==> config.mk <==
export PLATFORM = ihp-sg13g2
export DESIGN_NAME = tx_block_gearbox
export DESIGN_NICKNAME = d
export VERILOG_FILES = /design/src/rtl/tx_block_gearbox.sv
export SDC_FILE = /design/constraint.sdc
export NUM_CORES = 1
export LEC_CHECK = 0
export ABC_AREA = 1
export BUFFER_PORTS_ARGS = -buffer_cell sg13g2_buf_2
export CAP_MARGIN = 20
export CELL_PAD_IN_SITES_DETAIL_PLACEMENT = 1
export CELL_PAD_IN_SITES_GLOBAL_PLACEMENT = 2
export CORE_ASPECT_RATIO = 1.5
export CORE_MARGIN = 25
export CORE_UTILIZATION = 37
export CTS_CLUSTER_SIZE = 4
export DETAILED_ROUTE_END_ITERATION = 6
export PLACE_DENSITY = 0.87
export SLEW_MARGIN = 10
export SYNTH_ARGS = -nofsm -noshare
export SYNTH_HDL_FRONTEND = slang
export SYNTH_SLANG_ARGS = --single-unit
==> constraint.sdc <==
create_clock -name i_clock -period 1.44 [get_ports i_clock]
set_input_delay 0.432 -clock i_clock [delete_from_list [all_inputs] [get_ports i_clock]]
set_output_delay 0.432 -clock i_clock [all_outputs]
set_load 0.02 [all_outputs]
==> src/rtl/tx_block_gearbox.sv <==
// Per-lane transmit gearbox: packs 66-bit coded blocks into a continuous 64-bit word
// stream, back-pressuring upstream whenever the bit buffer cannot take another block.
module tx_block_gearbox #(
    parameter int NB_BLOCK  = 66,
    parameter int NB_WORD   = 64,
    parameter int NB_BUFFER = NB_BLOCK + NB_WORD - 1,
    parameter int NB_FILL   = $clog2(NB_BUFFER + 1)
) (
    input  logic                i_clock,
    input  logic                i_reset_n,
    input  logic                i_enable,
    input  logic                i_valid,
    input  logic [NB_BLOCK-1:0] i_data,
    input  logic                i_data_valid,
    output logic                o_ready,
    output logic [NB_WORD-1:0]  o_data,
    output logic                o_valid,
    output logic                o_sh_invalid,
    output logic                o_underflow
);

    localparam logic [NB_FILL-1:0] C_WORD  = NB_FILL'(NB_WORD);
    localparam logic [NB_FILL-1:0] C_BLOCK = NB_FILL'(NB_BLOCK);

    logic [NB_BUFFER-1:0] r_buffer;
    logic [NB_FILL-1:0]   r_fill;
    logic [NB_WORD-1:0]   r_data;
    logic                 r_valid;
    logic                 r_sh_invalid;
    logic                 r_underflow;

    logic                 w_tick;
    logic                 w_emit;
    logic [NB_FILL-1:0]   w_fill_after;
    logic [NB_BUFFER-1:0] w_shifted;
    logic [NB_BUFFER-1:0] w_insert;
    logic                 w_ready;
    logic                 w_accept;
    logic                 w_sh_bad;
    logic [NB_BUFFER-1:0] w_buffer_next;
    logic [NB_FILL-1:0]   w_fill_next;

    assign w_tick       = i_enable & i_valid;
    assign w_emit       = (r_fill >= C_WORD);
    assign w_fill_after = w_emit ? (r_fill - C_WORD) : r_fill;
    assign w_shifted    = w_emit ? (r_buffer << NB_WORD) : r_buffer;

    // Bits below the fill level are always zero, so a new block can simply be ORed in
    // directly beneath the bits that survive this tick's output step.
    assign w_insert      = {i_data, {(NB_BUFFER-NB_BLOCK){1'b0}}} >> w_fill_after;
    assign w_ready       = w_tick & (w_fill_after < C_WORD);
    assign w_accept      = w_ready & i_data_valid;
    assign w_sh_bad      = (i_data[NB_BLOCK-1] == i_data[NB_BLOCK-2]);
    assign w_buffer_next = w_accept ? (w_shifted | w_insert) : w_shifted;
    assign w_fill_next   = w_accept ? (w_fill_after + C_BLOCK) : w_fill_after;

    always_ff @(posedge i_clock or negedge i_reset_n) begin
        if (!i_reset_n) begin
            r_buffer     <= '0;
            r_fill       <= '0;
            r_data       <= '0;
            r_valid      <= 1'b0;
            r_sh_invalid <= 1'b0;
            r_underflow  <= 1'b0;
        end else if (i_enable) begin
            if (w_tick) begin
                if (w_emit) begin
                    r_data <= r_buffer[NB_BUFFER-1 -: NB_WORD];
                end
                r_valid      <= w_emit;
                r_buffer     <= w_buffer_next;
                r_fill       <= w_fill_next;
                r_sh_invalid <= w_accept & w_sh_bad;
                r_underflow  <= w_ready & ~i_data_valid;
            end else begin
                r_valid      <= 1'b0;
                r_sh_invalid <= 1'b0;
                r_underflow  <= 1'b0;
            end
        end
    end

    // Pulses are held while disabled, so they are masked here rather than cleared.
    assign o_ready      = w_ready;
    assign o_data       = r_data;
    assign o_valid      = r_valid & i_enable;
    assign o_sh_invalid = r_sh_invalid & i_enable;
    assign o_underflow  = r_underflow & i_enable;

endmodule

==> results of run 1 <==
cell families (layout without fill, tap and decap cells):
logic type,after synthesis,count (layout),synth area share (%)
AND/OR/NAND/NOR,895,895,30.7
AO/OA/AOI/OAI,407,407,16.5
buffers and inverters,282,952,9.59
flip-flops,203,203,42.7
XOR/XNOR,4,4,0.249
multiplexers,3,3,0.234
sequential cells by signal, summed over array words and instances, names as in the netlist:
register,count
r_valid,1
r_buffer,129
o_data,64
r_underflow,1
r_sh_invalid,1
r_fill,7
repair_timing:
action | 4_1_cts | 5_1_grt
setup buffers | 22 | 44
hold buffers | 0 | 0
pin swaps | 68 | 154
gates resized for setup | 98 | 207
setup endpoints to repair | 94 | 122
per-stage QoR:
stage / setup WS (ns) / area (sq um) / util, %
2_1_floorplan: 0.0604 / 23300 / -
3_3_place_gp: -0.158 / 28500 / 46.3
3_5_place_dp: -0.277 / 28600 / 46.3
4_1_cts: -0.0473 / 32100 / 52.1
5_1_grt: -0.190 / 33400 / 54.1
6_report: -0.0856 / 33400 / 54.1
power groups by stage:
stage	combinational (uW)	clock (uW)	sequential (uW)
2_1_floorplan	6360	0	10900
3_5_place_dp	13200	0	10700
5_1_grt	17000	9130	10800
4_1_cts	14000	8870	10700
6_report	15700	8850	10700
3_3_place_gp	12800	0	10700
routing by layer:
metal / GRT usage [%] / up-vias
Metal3: 16.0 / 648
Metal4: 1.33 / 8
Metal5: 0 / -
Metal1: - / 7464
Metal2: 28.6 / 7356
area by class of cell:
class                   instances  area share [%]
clock buffers                  65            8.83
inverters                     155            2.61
multi-input cells            1309            36.0
repair buffers                731            22.7
flip-flops and latches        203            29.8
clock inverters                 1          0.0163
worst min-delay path: cells and delay by family, from the launching register on:
family | cells | cell delay (ns)
flops | 1 | 0.16
compound gates | 1 | 0.05
buf+inv | 1 | 0.04
path summary, 6_finish.rpt:
kind	end	startpoint	cells past startpoint
max in group asynchronous	r_buffer[62]	i_reset_n	5
min	o_data[46]	r_buffer[111]	2
min in group asynchronous	r_fill[7]	i_reset_n	2
max	r_buffer[89]	r_fill[1]	14
max reg2reg	r_buffer[89]	r_fill[1]	14
min reg2reg	o_data[46]	r_buffer[111]	2
cells in the final DEF, fill, tap and decap left out, types with 7 or more instances in the layout:
cell type,count
buf_16,77
nor2_2,25
nand3_1,259
a21oi_2,55
and2_2,10
and2_1,12
nor2b_1,8
a22oi_1,27
inv_1,148
buf_8,67
dfrbpq_1,201
a221oi_1,10
a21oi_1,155
buf_1,377
a21o_1,7
nand2b_2,9
nand2_1,204
o21ai_1,151
nor2_1,197
nand2b_1,20
buf_2,233
nand2_2,137
buf_4,42
==> flow_summary_export.csv, run 1 <==
group,metric,value,unit
status,outcome,"finished, violations left",
status,violations,"negative setup slack",
floorplan,tap_cells,0,
worst_setup_path,cp-start-kind,"flop",
timing,setup-violations-final,44,
clock_tree,cts_made_buffers,60,
floorplan,start_util,37.7,%
timing,layout_min_cycle_time,1.53,ns
power_and_ir_drop,seqPwrFrac,30.3,%
worst_setup_path,crit_slowest_cell,"dfrbpq_2",
timing,post-route-period-util,106,%
timing,tns,-1.17,ns
worst_setup_path,slowest_delay,0.20,ns
power_and_ir_drop,combinationalPowerShare,44.6,%
timing,drv_fanout,0,
timing,rsz0062_at_grt,"true",
global_route,track_usage,11.1,%
global_route,grt_max_degree,9,
timing,fin_hold_ws,0.288,ns
worst_setup_path,critPathRequiredTime,1.57,ns
floorplan,num_rows,80,
cells_and_area,drive_above_1_share,27.2,%
floorplan,fp.dieH,357,microns
floorplan,core_area,0.0617,sq mm
power_and_ir_drop,power.internal,23100,uW
timing,slew_viol_final,0,
cells_and_area,nFillCells,4408,
clock_tree,htree_num_levels,3,
power_and_ir_drop,powerDensity,1060,mW/mm^2
route,ant_nets,0,
synthesis,ys.flop_type,"dfrbpq_1",
clock_tree,clk_pin_slew_worst_paths,0.02,ns
timing,finalHoldViolCount,0,
route,wl_metal3,32300,microns
route,num_vias,15476,
worst_setup_path,r2r_slack,-0.09,ns
power_and_ir_drop,peakVddDrop,20.0,mV
power_and_ir_drop,p_total,35300,uW
floorplan,ioPinCount,139,
worst_setup_path,crit_chain,"buf_16, inv_8, buf_16, buf_16, nand2_2, nand3_1, buf_4, nand3_1, buf_1, buf_1, nand3_1, and2_2, nand2_2, a22oi_1",
synthesis,seq_area_frac_synth,42.7,%
global_route,grt_pass1_wl,115000,microns
timing,fin_skew,0.0116,ns
timing,fmax,655,MHz
flow_run,max-cap-violations,0,
cells_and_area,n_antenna_cell,0,
clock_tree,clock_sinks,203,
cells_and_area,fin_nets,2531,
cells_and_area,final-seq-area,0.00995,sq mm
synthesis,synth_seq_cells,203,
worst_setup_path,critPathTopFamily,"buffers and inverters",
synthesis,synth_area,0.0233,sq mm
global_route,grt_pass1_vias,15528,
route,dr.pass1.iters,7,
floorplan,die_w,255,microns
clock_tree,cts_tree,"built",
placement,place_congestion,0.593,
synthesis,ys_types,31,
route,dr.max_layer_used,"Metal5",
synthesis,synth_commonest_cells,"nand2_1, nand3_1, nor2_1",
worst_setup_path,end_kind,"flop",
cells_and_area,multiInputGateArea,0.0120,sq mm
route,drc,0,
placement,dp_cells,2348,
route,wl_per_cell,32.4,microns
synthesis,ys_warn_count,1,
worst_setup_path,crit_type,"flop to flop",
placement,dpl.hpwl,64000,microns
synthesis,postSynthCellCount,1794,
synthesis,yosysMostFrequentCell,"nand2_1",
timing,slew_headroom,89.1,%
power_and_ir_drop,p_sw,12200,uW
synthesis,syn_avg_cell_area,13.0,sq um
power_and_ir_drop,sw_frac_of_total,34.5,%
power_and_ir_drop,power_frac_clock,25.1,%
min_path,hp-class,"flop to flop",
clock_tree,clock_latency,0.28,ns
synthesis,yosysTopAreaCell,"dfrbpq_1",
synthesis,ys_top_cells_by_area,"dfrbpq_1, nand2_1, nand3_1, a21oi_1, nor2_1",
clock_tree,cts_root_buf,"buf_16",
worst_setup_path,crit_arrival,1.66,ns
cells_and_area,area.growth.synth_to_final,43.4,%
synthesis,synth_fp_nets,1865,
timing,worstMarginPinSlew,0.272,ns
global_route,grt_overflow,0,
floorplan,dieArea,0.0910,sq mm
route,drt_iter0_markers,1051,
worst_setup_path,crit_buf_inv,7,
global_route,antenna_found_initial,0,
route,drt-metal2-wl,40700,microns
route,wirelength,79900,microns
placement,port_buffers,138,
synthesis,synth_top_area_share,42.7,%
cells_and_area,stdcell_count,2464,
clock_tree,clock_path_buffers,3,
worst_setup_path,critPathMaxFanout,8,
route,vias_per_cell,6.28,
timing,fin_ws,-0.0856,ns
power_and_ir_drop,leakagePower,1.76,uW
route,route.metal4.wl,6890,microns
Note: power is estimated with default switching activity, not from simulation.
==> run 2, diff against run 1 <==
--- a/config.mk
+++ b/config.mk
@@ -5,17 +5,17 @@
 export SDC_FILE = /design/constraint.sdc
 export NUM_CORES = 1
 export LEC_CHECK = 0
-export ABC_AREA = 1
+export ABC_AREA = 0
 export BUFFER_PORTS_ARGS = -buffer_cell sg13g2_buf_2
 export CAP_MARGIN = 20
 export CELL_PAD_IN_SITES_DETAIL_PLACEMENT = 1
 export CELL_PAD_IN_SITES_GLOBAL_PLACEMENT = 2
 export CORE_ASPECT_RATIO = 1.5
 export CORE_MARGIN = 25
-export CORE_UTILIZATION = 37
+export CORE_UTILIZATION = 43
 export CTS_CLUSTER_SIZE = 4
 export DETAILED_ROUTE_END_ITERATION = 6
-export PLACE_DENSITY = 0.87
+export PLACE_DENSITY = 0.88
 export SLEW_MARGIN = 10
 export SYNTH_ARGS = -nofsm -noshare
 export SYNTH_HDL_FRONTEND = slang
==> run 2 against run 1 <==
  * The run still ends with negative setup slack unresolved
  * Clock skew grew 0.0020 ns
  * Register-to-register slack lost 0.02 ns
  * Largest cell class unchanged
  * Critical path depth shrank 3
  * Largest power group unchanged
  * Critical path type unchanged
  * Wire length shrank 3.0%
  * Count of clock-buffer cells in the layout is the same
  * Synthesized area grew 0.30%
  * Non-clock buffer count shrank 62
  * Maximum frequency shrank 1.5%
  * Critical endpoint is now r_buffer[29]
==> flow_summary_export.csv, run 2 <==
group,metric,value,unit
status,outcome,"finished, violations left",
status,violations,"negative setup slack",
clock_tree,cts_tree,"built",
timing,finalHoldViolCount,0,
synthesis,ys_warn_count,1,
cells_and_area,stdcell_count,1760,
floorplan,dieArea,0.0806,sq mm
cells_and_area,regMostFlops,"r_buffer",
cells_and_area,n_antenna_cell,0,
cells_and_area,final_core_utilization,60.2,%
timing,post-route-period-util,108,%
placement,port_buffers,138,
timing,rsz0062_at_grt,"true",
synthesis,yosysMostFrequentCell,"mux2_1",
worst_setup_path,crit_type,"flop to flop",
clock_tree,htree_num_levels,3,
worst_setup_path,critPathTopFamily,"buffers and inverters",
synthesis,postSynthCellCount,1136,
cells_and_area,largest_reg_flops,129,
clock_tree,clock_latency,0.28,ns
floorplan,core_area,0.0538,sq mm
floorplan,fp.dieH,335,microns
cells_and_area,final_common_cell,"buf_1",
clock_tree,cts_made_buffers,60,
worst_setup_path,cp-start-kind,"flop",
global_route,antenna_found_initial,0,
route,wl_per_cell,44.0,microns
global_route,grt_overflow,0,
timing,layout_min_cycle_time,1.55,ns
synthesis,synth_area,0.0234,sq mm
clock_tree,clock_sinks,203,
worst_setup_path,end_kind,"flop",
global_route,grt_pass1_vias,12647,
route,drt_iter0_markers,1266,
floorplan,num_rows,75,
synthesis,synth_top_area_share,42.6,%
timing,fin_skew,0.0136,ns
route,num_vias,13110,
cells_and_area,fin_nets,1827,
placement,dp_cells,1640,
power_and_ir_drop,peakVddDrop,20.1,mV
route,drc,0,
worst_setup_path,crit_buf_inv,7,
synthesis,yosysTopAreaCell,"dfrbpq_1",
route,route.metal4.wl,9620,microns
cells_and_area,area.growth.synth_to_final,38.6,%
synthesis,synth_fp_nets,1207,
timing,drv_fanout,0,
power_and_ir_drop,leakagePower,1.46,uW
worst_setup_path,crit_chain,"buf_8, buf_8, buf_2, and2_1, mux4_1, buf_1, mux2_2, buf_1, buf_1, a22oi_1, inv_1",
min_path,hp-class,"flop to flop",
cells_and_area,mostFrequentLayoutCells,"buf_1, buf_2, dfrbpq_1",
placement,place_ws,-0.252,ns
worst_setup_path,slowest_delay,0.22,ns
placement,dpl.hpwl,56100,microns
flow_run,max-cap-violations,0,
cells_and_area,nFillCells,3208,
synthesis,synth_seq_cells,203,
synthesis,ys.flop_type,"dfrbpq_1",
synthesis,ys_types,35,
synthesis,syn_avg_cell_area,20.6,sq um
cells_and_area,drive_above_1_share,26.1,%
global_route,track_usage,11.8,%
worst_setup_path,critPathRequiredTime,1.59,ns
route,drt-metal2-wl,39500,microns
synthesis,seq_area_frac_synth,42.6,%
worst_setup_path,critPathMaxFanout,8,
worst_setup_path,crit_arrival,1.70,ns
min_path,hold_path_depth,2,
floorplan,start_util,43.4,%
worst_setup_path,crit_slowest_cell,"mux4_1",
floorplan,tap_cells,0,
global_route,grt_pass1_wl,106000,microns
synthesis,ys_top_cells_by_area,"dfrbpq_1, mux2_1, mux4_1, o21ai_1, nand2_1",
clock_tree,clk_pin_slew_worst_paths,0.02,ns
route,vias_per_cell,7.45,
route,dr.pass1.iters,5,
placement,place_congestion,0.549,
synthesis,synth_commonest_cells,"mux2_1, dfrbpq_1, mux4_1",
timing,fmax,646,MHz
timing,slew_headroom,87.1,%
worst_setup_path,rr_worst_depth,11,
floorplan,ioPinCount,139,
route,ant_nets,0,
global_route,grt_max_degree,9,
floorplan,die_w,240,microns
clock_tree,cts_hold_buf,0,
timing,setup-violations-final,29,
worst_setup_path,cp_common_cell,"buf_1",
timing,slew_viol_final,0,
power_and_ir_drop,powerDensity,1200,mW/mm^2
timing,worstMarginPinSlew,0.323,ns
clock_tree,clock_path_buffers,3,
route,wirelength,77500,microns
route,wl_metal3,28300,microns
clock_tree,cts_root_buf,"buf_16",
timing,fin_ws,-0.108,ns
worst_setup_path,crit_cells,11,
[run 2: cell count changes after synthesis, sizes merged, moves of 89 or more]
cell   delta
nand2   -251
nand3   -243
mux2    +205
nor2    -188
a21oi   -178
inv     -112
mux4     +89
[run 2: per-stage QoR]
stage	power (uW)	hold WS, ns	area, sq um	TNS [ns]
floorplan	21300	0.252	23400	0
global placement	27000	0.266	28000	-3.50
detailed placement	27500	0.265	28000	-8.70
CTS	37400	0.285	31500	-0.190
global route	40300	0.291	32400	-4.95
finish	39000	0.285	32400	-0.956
[run 2: worst min-delay path, stage by stage (launching register included)]
cell	delay [ns]
dfrbpq_1	0.17
nand2_1	0.04
o21ai_1	0.04
[run 2: cells by family after synthesis]
logic type             Yosys count  share of synthesized area [%]
AO/OA/AOI/OAI                  243                           11.2
buffers and inverters          154                           6.62
AND/OR/NAND/NOR                234                           8.57
multiplexers                   297                           30.7
flip-flops                     203                           42.6
XOR/XNOR                         5                          0.311
[run 2: worst paths after layout]
kind                            slack (ns)            to        from
worst max-delay path                 -0.11  r_buffer[29]   r_fill[2]
worst min-delay path                  0.29    o_data[23]  o_data[23]
worst max register to register       -0.11  r_buffer[29]   r_fill[2]
worst min register to register        0.29    o_data[23]  o_data[23]
max in group asynchronous             0.51  r_buffer[24]   i_reset_n
min in group asynchronous             0.55  r_buffer[69]   i_reset_n
[run 2: power by group]
group          internal, uW  total [uW]  switching [uW]
Clock                  6530        8900            2370
Sequential            11100       12100            1070
Combinational          9460       17900            8480
Total                 27100       39000           11900
[run 2: repair_timing]
item / in CTS / in global routing
setup buffers: 22 / 34
resized for setup: 54 / 92
pin swaps: 22 / 61
setup endpoints to repair: 76 / 92
[run 2: cell type report]
type | count | area [sq um] | area share [%]
multi-input combinational | 779 | 12000 | 37.2
sequential | 203 | 9950 | 30.8
timing repair buffer | 669 | 7180 | 22.2
clock buffer | 65 | 2950 | 9.11
inverter | 43 | 250 | 0.774
clock inverter | 1 | 5.44 | 0.0168
[run 2: layer usage]
| layer | track usage (%) | vias to the layer above | part of all wire, % |
|---|---|---|---|
| Metal1 | - | 5773 | - |
| Metal2 | 31.4 | 6409 | 51 |
| Metal3 | 15.3 | 911 | 37 |
| Metal4 | 2.48 | 17 | 12 |
| Metal5 | 0 | - | 0.13 |
==> run 3, diff against run 2 <==
--- a/config.mk
+++ b/config.mk
@@ -11,11 +11,12 @@
 export CELL_PAD_IN_SITES_DETAIL_PLACEMENT = 1
 export CELL_PAD_IN_SITES_GLOBAL_PLACEMENT = 2
 export CORE_ASPECT_RATIO = 1.5
-export CORE_MARGIN = 25
+export CORE_MARGIN = 20
 export CORE_UTILIZATION = 43
 export CTS_CLUSTER_SIZE = 4
 export DETAILED_ROUTE_END_ITERATION = 6
 export PLACE_DENSITY = 0.88
+export SETUP_SLACK_MARGIN = 0.2
 export SLEW_MARGIN = 10
 export SYNTH_ARGS = -nofsm -noshare
 export SYNTH_HDL_FRONTEND = slang
==> run 3 against run 2 <==
  * The run still ends with negative setup slack unresolved
  * Cell count increased by 1.0%
  * Final area increased by 4.2%
  * Clock power increased by 1%
  * Highest routed layer unchanged
==> flow_summary_export.csv, run 3 (same netlist as run 2, synthesis figures left out) <==
group,metric,value,unit
timing,rsz0062_at_grt,"true",
global_route,grt_pass1_wl,112000,microns
route,drt_iter0_markers,1438,
cells_and_area,drive_above_1_share,32.6,%
timing,worstMarginPinSlew,0.424,ns
floorplan,start_util,43.9,%
min_path,hp-class,"flop to flop",
timing,post-route-period-util,119,%
global_route,antenna_found_initial,0,
global_route,grt_max_degree,9,
clock_tree,clk_pin_slew_worst_paths,0.03,ns
placement,dpl.hpwl,54600,microns
timing,slew_viol_final,0,
worst_setup_path,crit_type,"flop to flop",
power_and_ir_drop,peakVddDrop,15.4,mV
floorplan,fp.dieH,325,microns
global_route,grt_pass1_vias,12949,
min_path,hold_path_depth,2,
cells_and_area,fin_area,0.0337,sq mm
placement,place_congestion,0.559,
timing,finalHoldViolCount,0,
worst_setup_path,r2r_end,"r_buffer[68]",
route,dr.pass1.iters,5,
cells_and_area,mostFrequentLayoutCells,"buf_1, buf_2, dfrbpq_1",
floorplan,die_w,230,microns
clock_tree,cts_tree,"built",
cells_and_area,final_core_utilization,63.4,%
cells_and_area,fin_nets,1845,
worst_setup_path,rr_worst_depth,8,
global_route,track_usage,13.5,%
route,ant_nets,0,
worst_setup_path,end_kind,"flop",
timing,setup-violations-final,87,
worst_setup_path,slowest_delay,0.27,ns
min_path,hp-start,"r_buffer[6]",
power_and_ir_drop,powerDensity,1240,mW/mm^2
timing,layout_min_cycle_time,1.72,ns
worst_setup_path,critPathRequiredTime,1.59,ns
route,wirelength,88500,microns
global_route,grt_overflow,0,
floorplan,core_area,0.0532,sq mm
worst_setup_path,r2r_slack,-0.28,ns
worst_setup_path,crit_chain,"buf_8, buf_4, mux2_1, mux4_1, buf_2, a22oi_1, nand3_1, and3_1",
worst_setup_path,critPathTopFamily,"multiplexers",
worst_setup_path,cp-start-kind,"flop",
worst_setup_path,crit_slowest_cell,"mux4_1",
status,violations,"negative setup slack",
timing,slew_headroom,83.1,%
clock_tree,htree_num_levels,3,
worst_setup_path,critPathMaxFanout,6,
timing,fin_skew,0.0114,ns
clock_tree,cts_made_buffers,60,
clock_tree,cts_hold_buf,0,
route,wl_per_cell,49.8,microns
min_path,min_to,"r_buffer[6]",
floorplan,num_rows,74,
status,outcome,"finished, violations left",
clock_tree,clock_latency,0.28,ns
cells_and_area,area.growth.synth_to_final,44.4,%
floorplan,ioPinCount,139,
placement,port_buffers,138,
timing,fin_ws,-0.280,ns
route,drc,0,
route,vias_per_cell,7.85,
floorplan,dieArea,0.0749,sq mm
clock_tree,clock_path_buffers,3,
cells_and_area,largest_reg_flops,129,
flow_run,max-cap-violations,0,
worst_setup_path,reg2reg_from,"r_fill[2]",
timing,drv_fanout,0,
cells_and_area,n_antenna_cell,0,
clock_tree,clock_sinks,203,
worst_setup_path,worstSetupStartpoint,"r_fill[2]",
placement,placed_cell_area,0.0277,sq mm
worst_setup_path,crit_arrival,1.87,ns
cells_and_area,final_common_cell,"buf_1",
cells_and_area,regMostFlops,"r_buffer",
power_and_ir_drop,leakagePower,1.37,uW
floorplan,tap_cells,0,
worst_setup_path,crit_buf_inv,3,
route,num_vias,13954,
cells_and_area,nFillCells,3082,
timing,tns,-8.84,ns
clock_tree,cts_root_buf,"buf_16",
timing,fmax,581,MHz
run 3: cell count changes in the layout (fill, tap and decap cells not counted), moves of 13 or more:
cell | previous run | this run
nand2_1 | 84 | 71
buf_8 | 59 | 85
buf_16 | 84 | 99
buf_1 | 336 | 294
buf_2 | 223 | 246
nand2_2 | 6 | 19
mux2_1 | 180 | 166
mux2_2 | 28 | 42
run 3: routing by layer:
metal   track usage, %  wire, microns  vias up
Metal3            17.4          32000     1174
Metal5               0            150        -
Metal4            3.40          14100       28
Metal1               -              -     5820
Metal2            35.4          42300     6932
run 3: area by class of cell:
cell class                      count  area, sq um  area share (%)
Clock buffer                       65         2950            8.74
Sequential cell                   203         9960            29.5
Clock inverter                      1         5.44          0.0161
Inverter                           43          272           0.807
Timing Repair Buffer              687         8320            24.7
Multi-Input combinational cell    779        12200            36.2
run 3: worst max path at each step:
stage / cells past startpoint / slack, ns / to
3_5_place_dp: 6 / -0.26 / r_buffer[49]
3_3_place_gp: 6 / -0.23 / r_buffer[49]
2_1_floorplan: 6 / 0.15 / r_buffer[53]
4_1_cts: 8 / -0.06 / r_buffer[92]
5_1_grt: 8 / -0.31 / r_buffer[68]
6_report: 8 / -0.28 / r_buffer[68]
run 3: tightest hold or removal path, cell delays in order (launching register included):
cell      delay, ns
dfrbpq_1       0.17
nand2_1        0.04
o21ai_1        0.04
run 3: power by group:
group	total (uW)	internal [uW]	switching, uW
combinational	20600	10800	9780
sequential	12200	11100	1090
clock	9000	6530	2460
run 3: through the flow:
step | hold WS (ns) | total power, uW | std cells | setup WS (ns)
final | 0.283 | 41800 | 1778 | -0.280
after global routing | 0.296 | 42900 | 1778 | -0.311
after CTS | 0.283 | 38500 | 1730 | -0.0552
after detailed placement | 0.277 | 27300 | 1597 | -0.260
after floorplan | 0.252 | 21500 | 1136 | 0.147
after global placement | 0.261 | 26800 | 1593 | -0.227
run 3: timing repair:
item / in CTS / in global routing
gates resized for setup: 174 / 140
pin swaps: 94 / 74
setup buffers: 67 / 48
setup endpoints to repair: 145 / 148
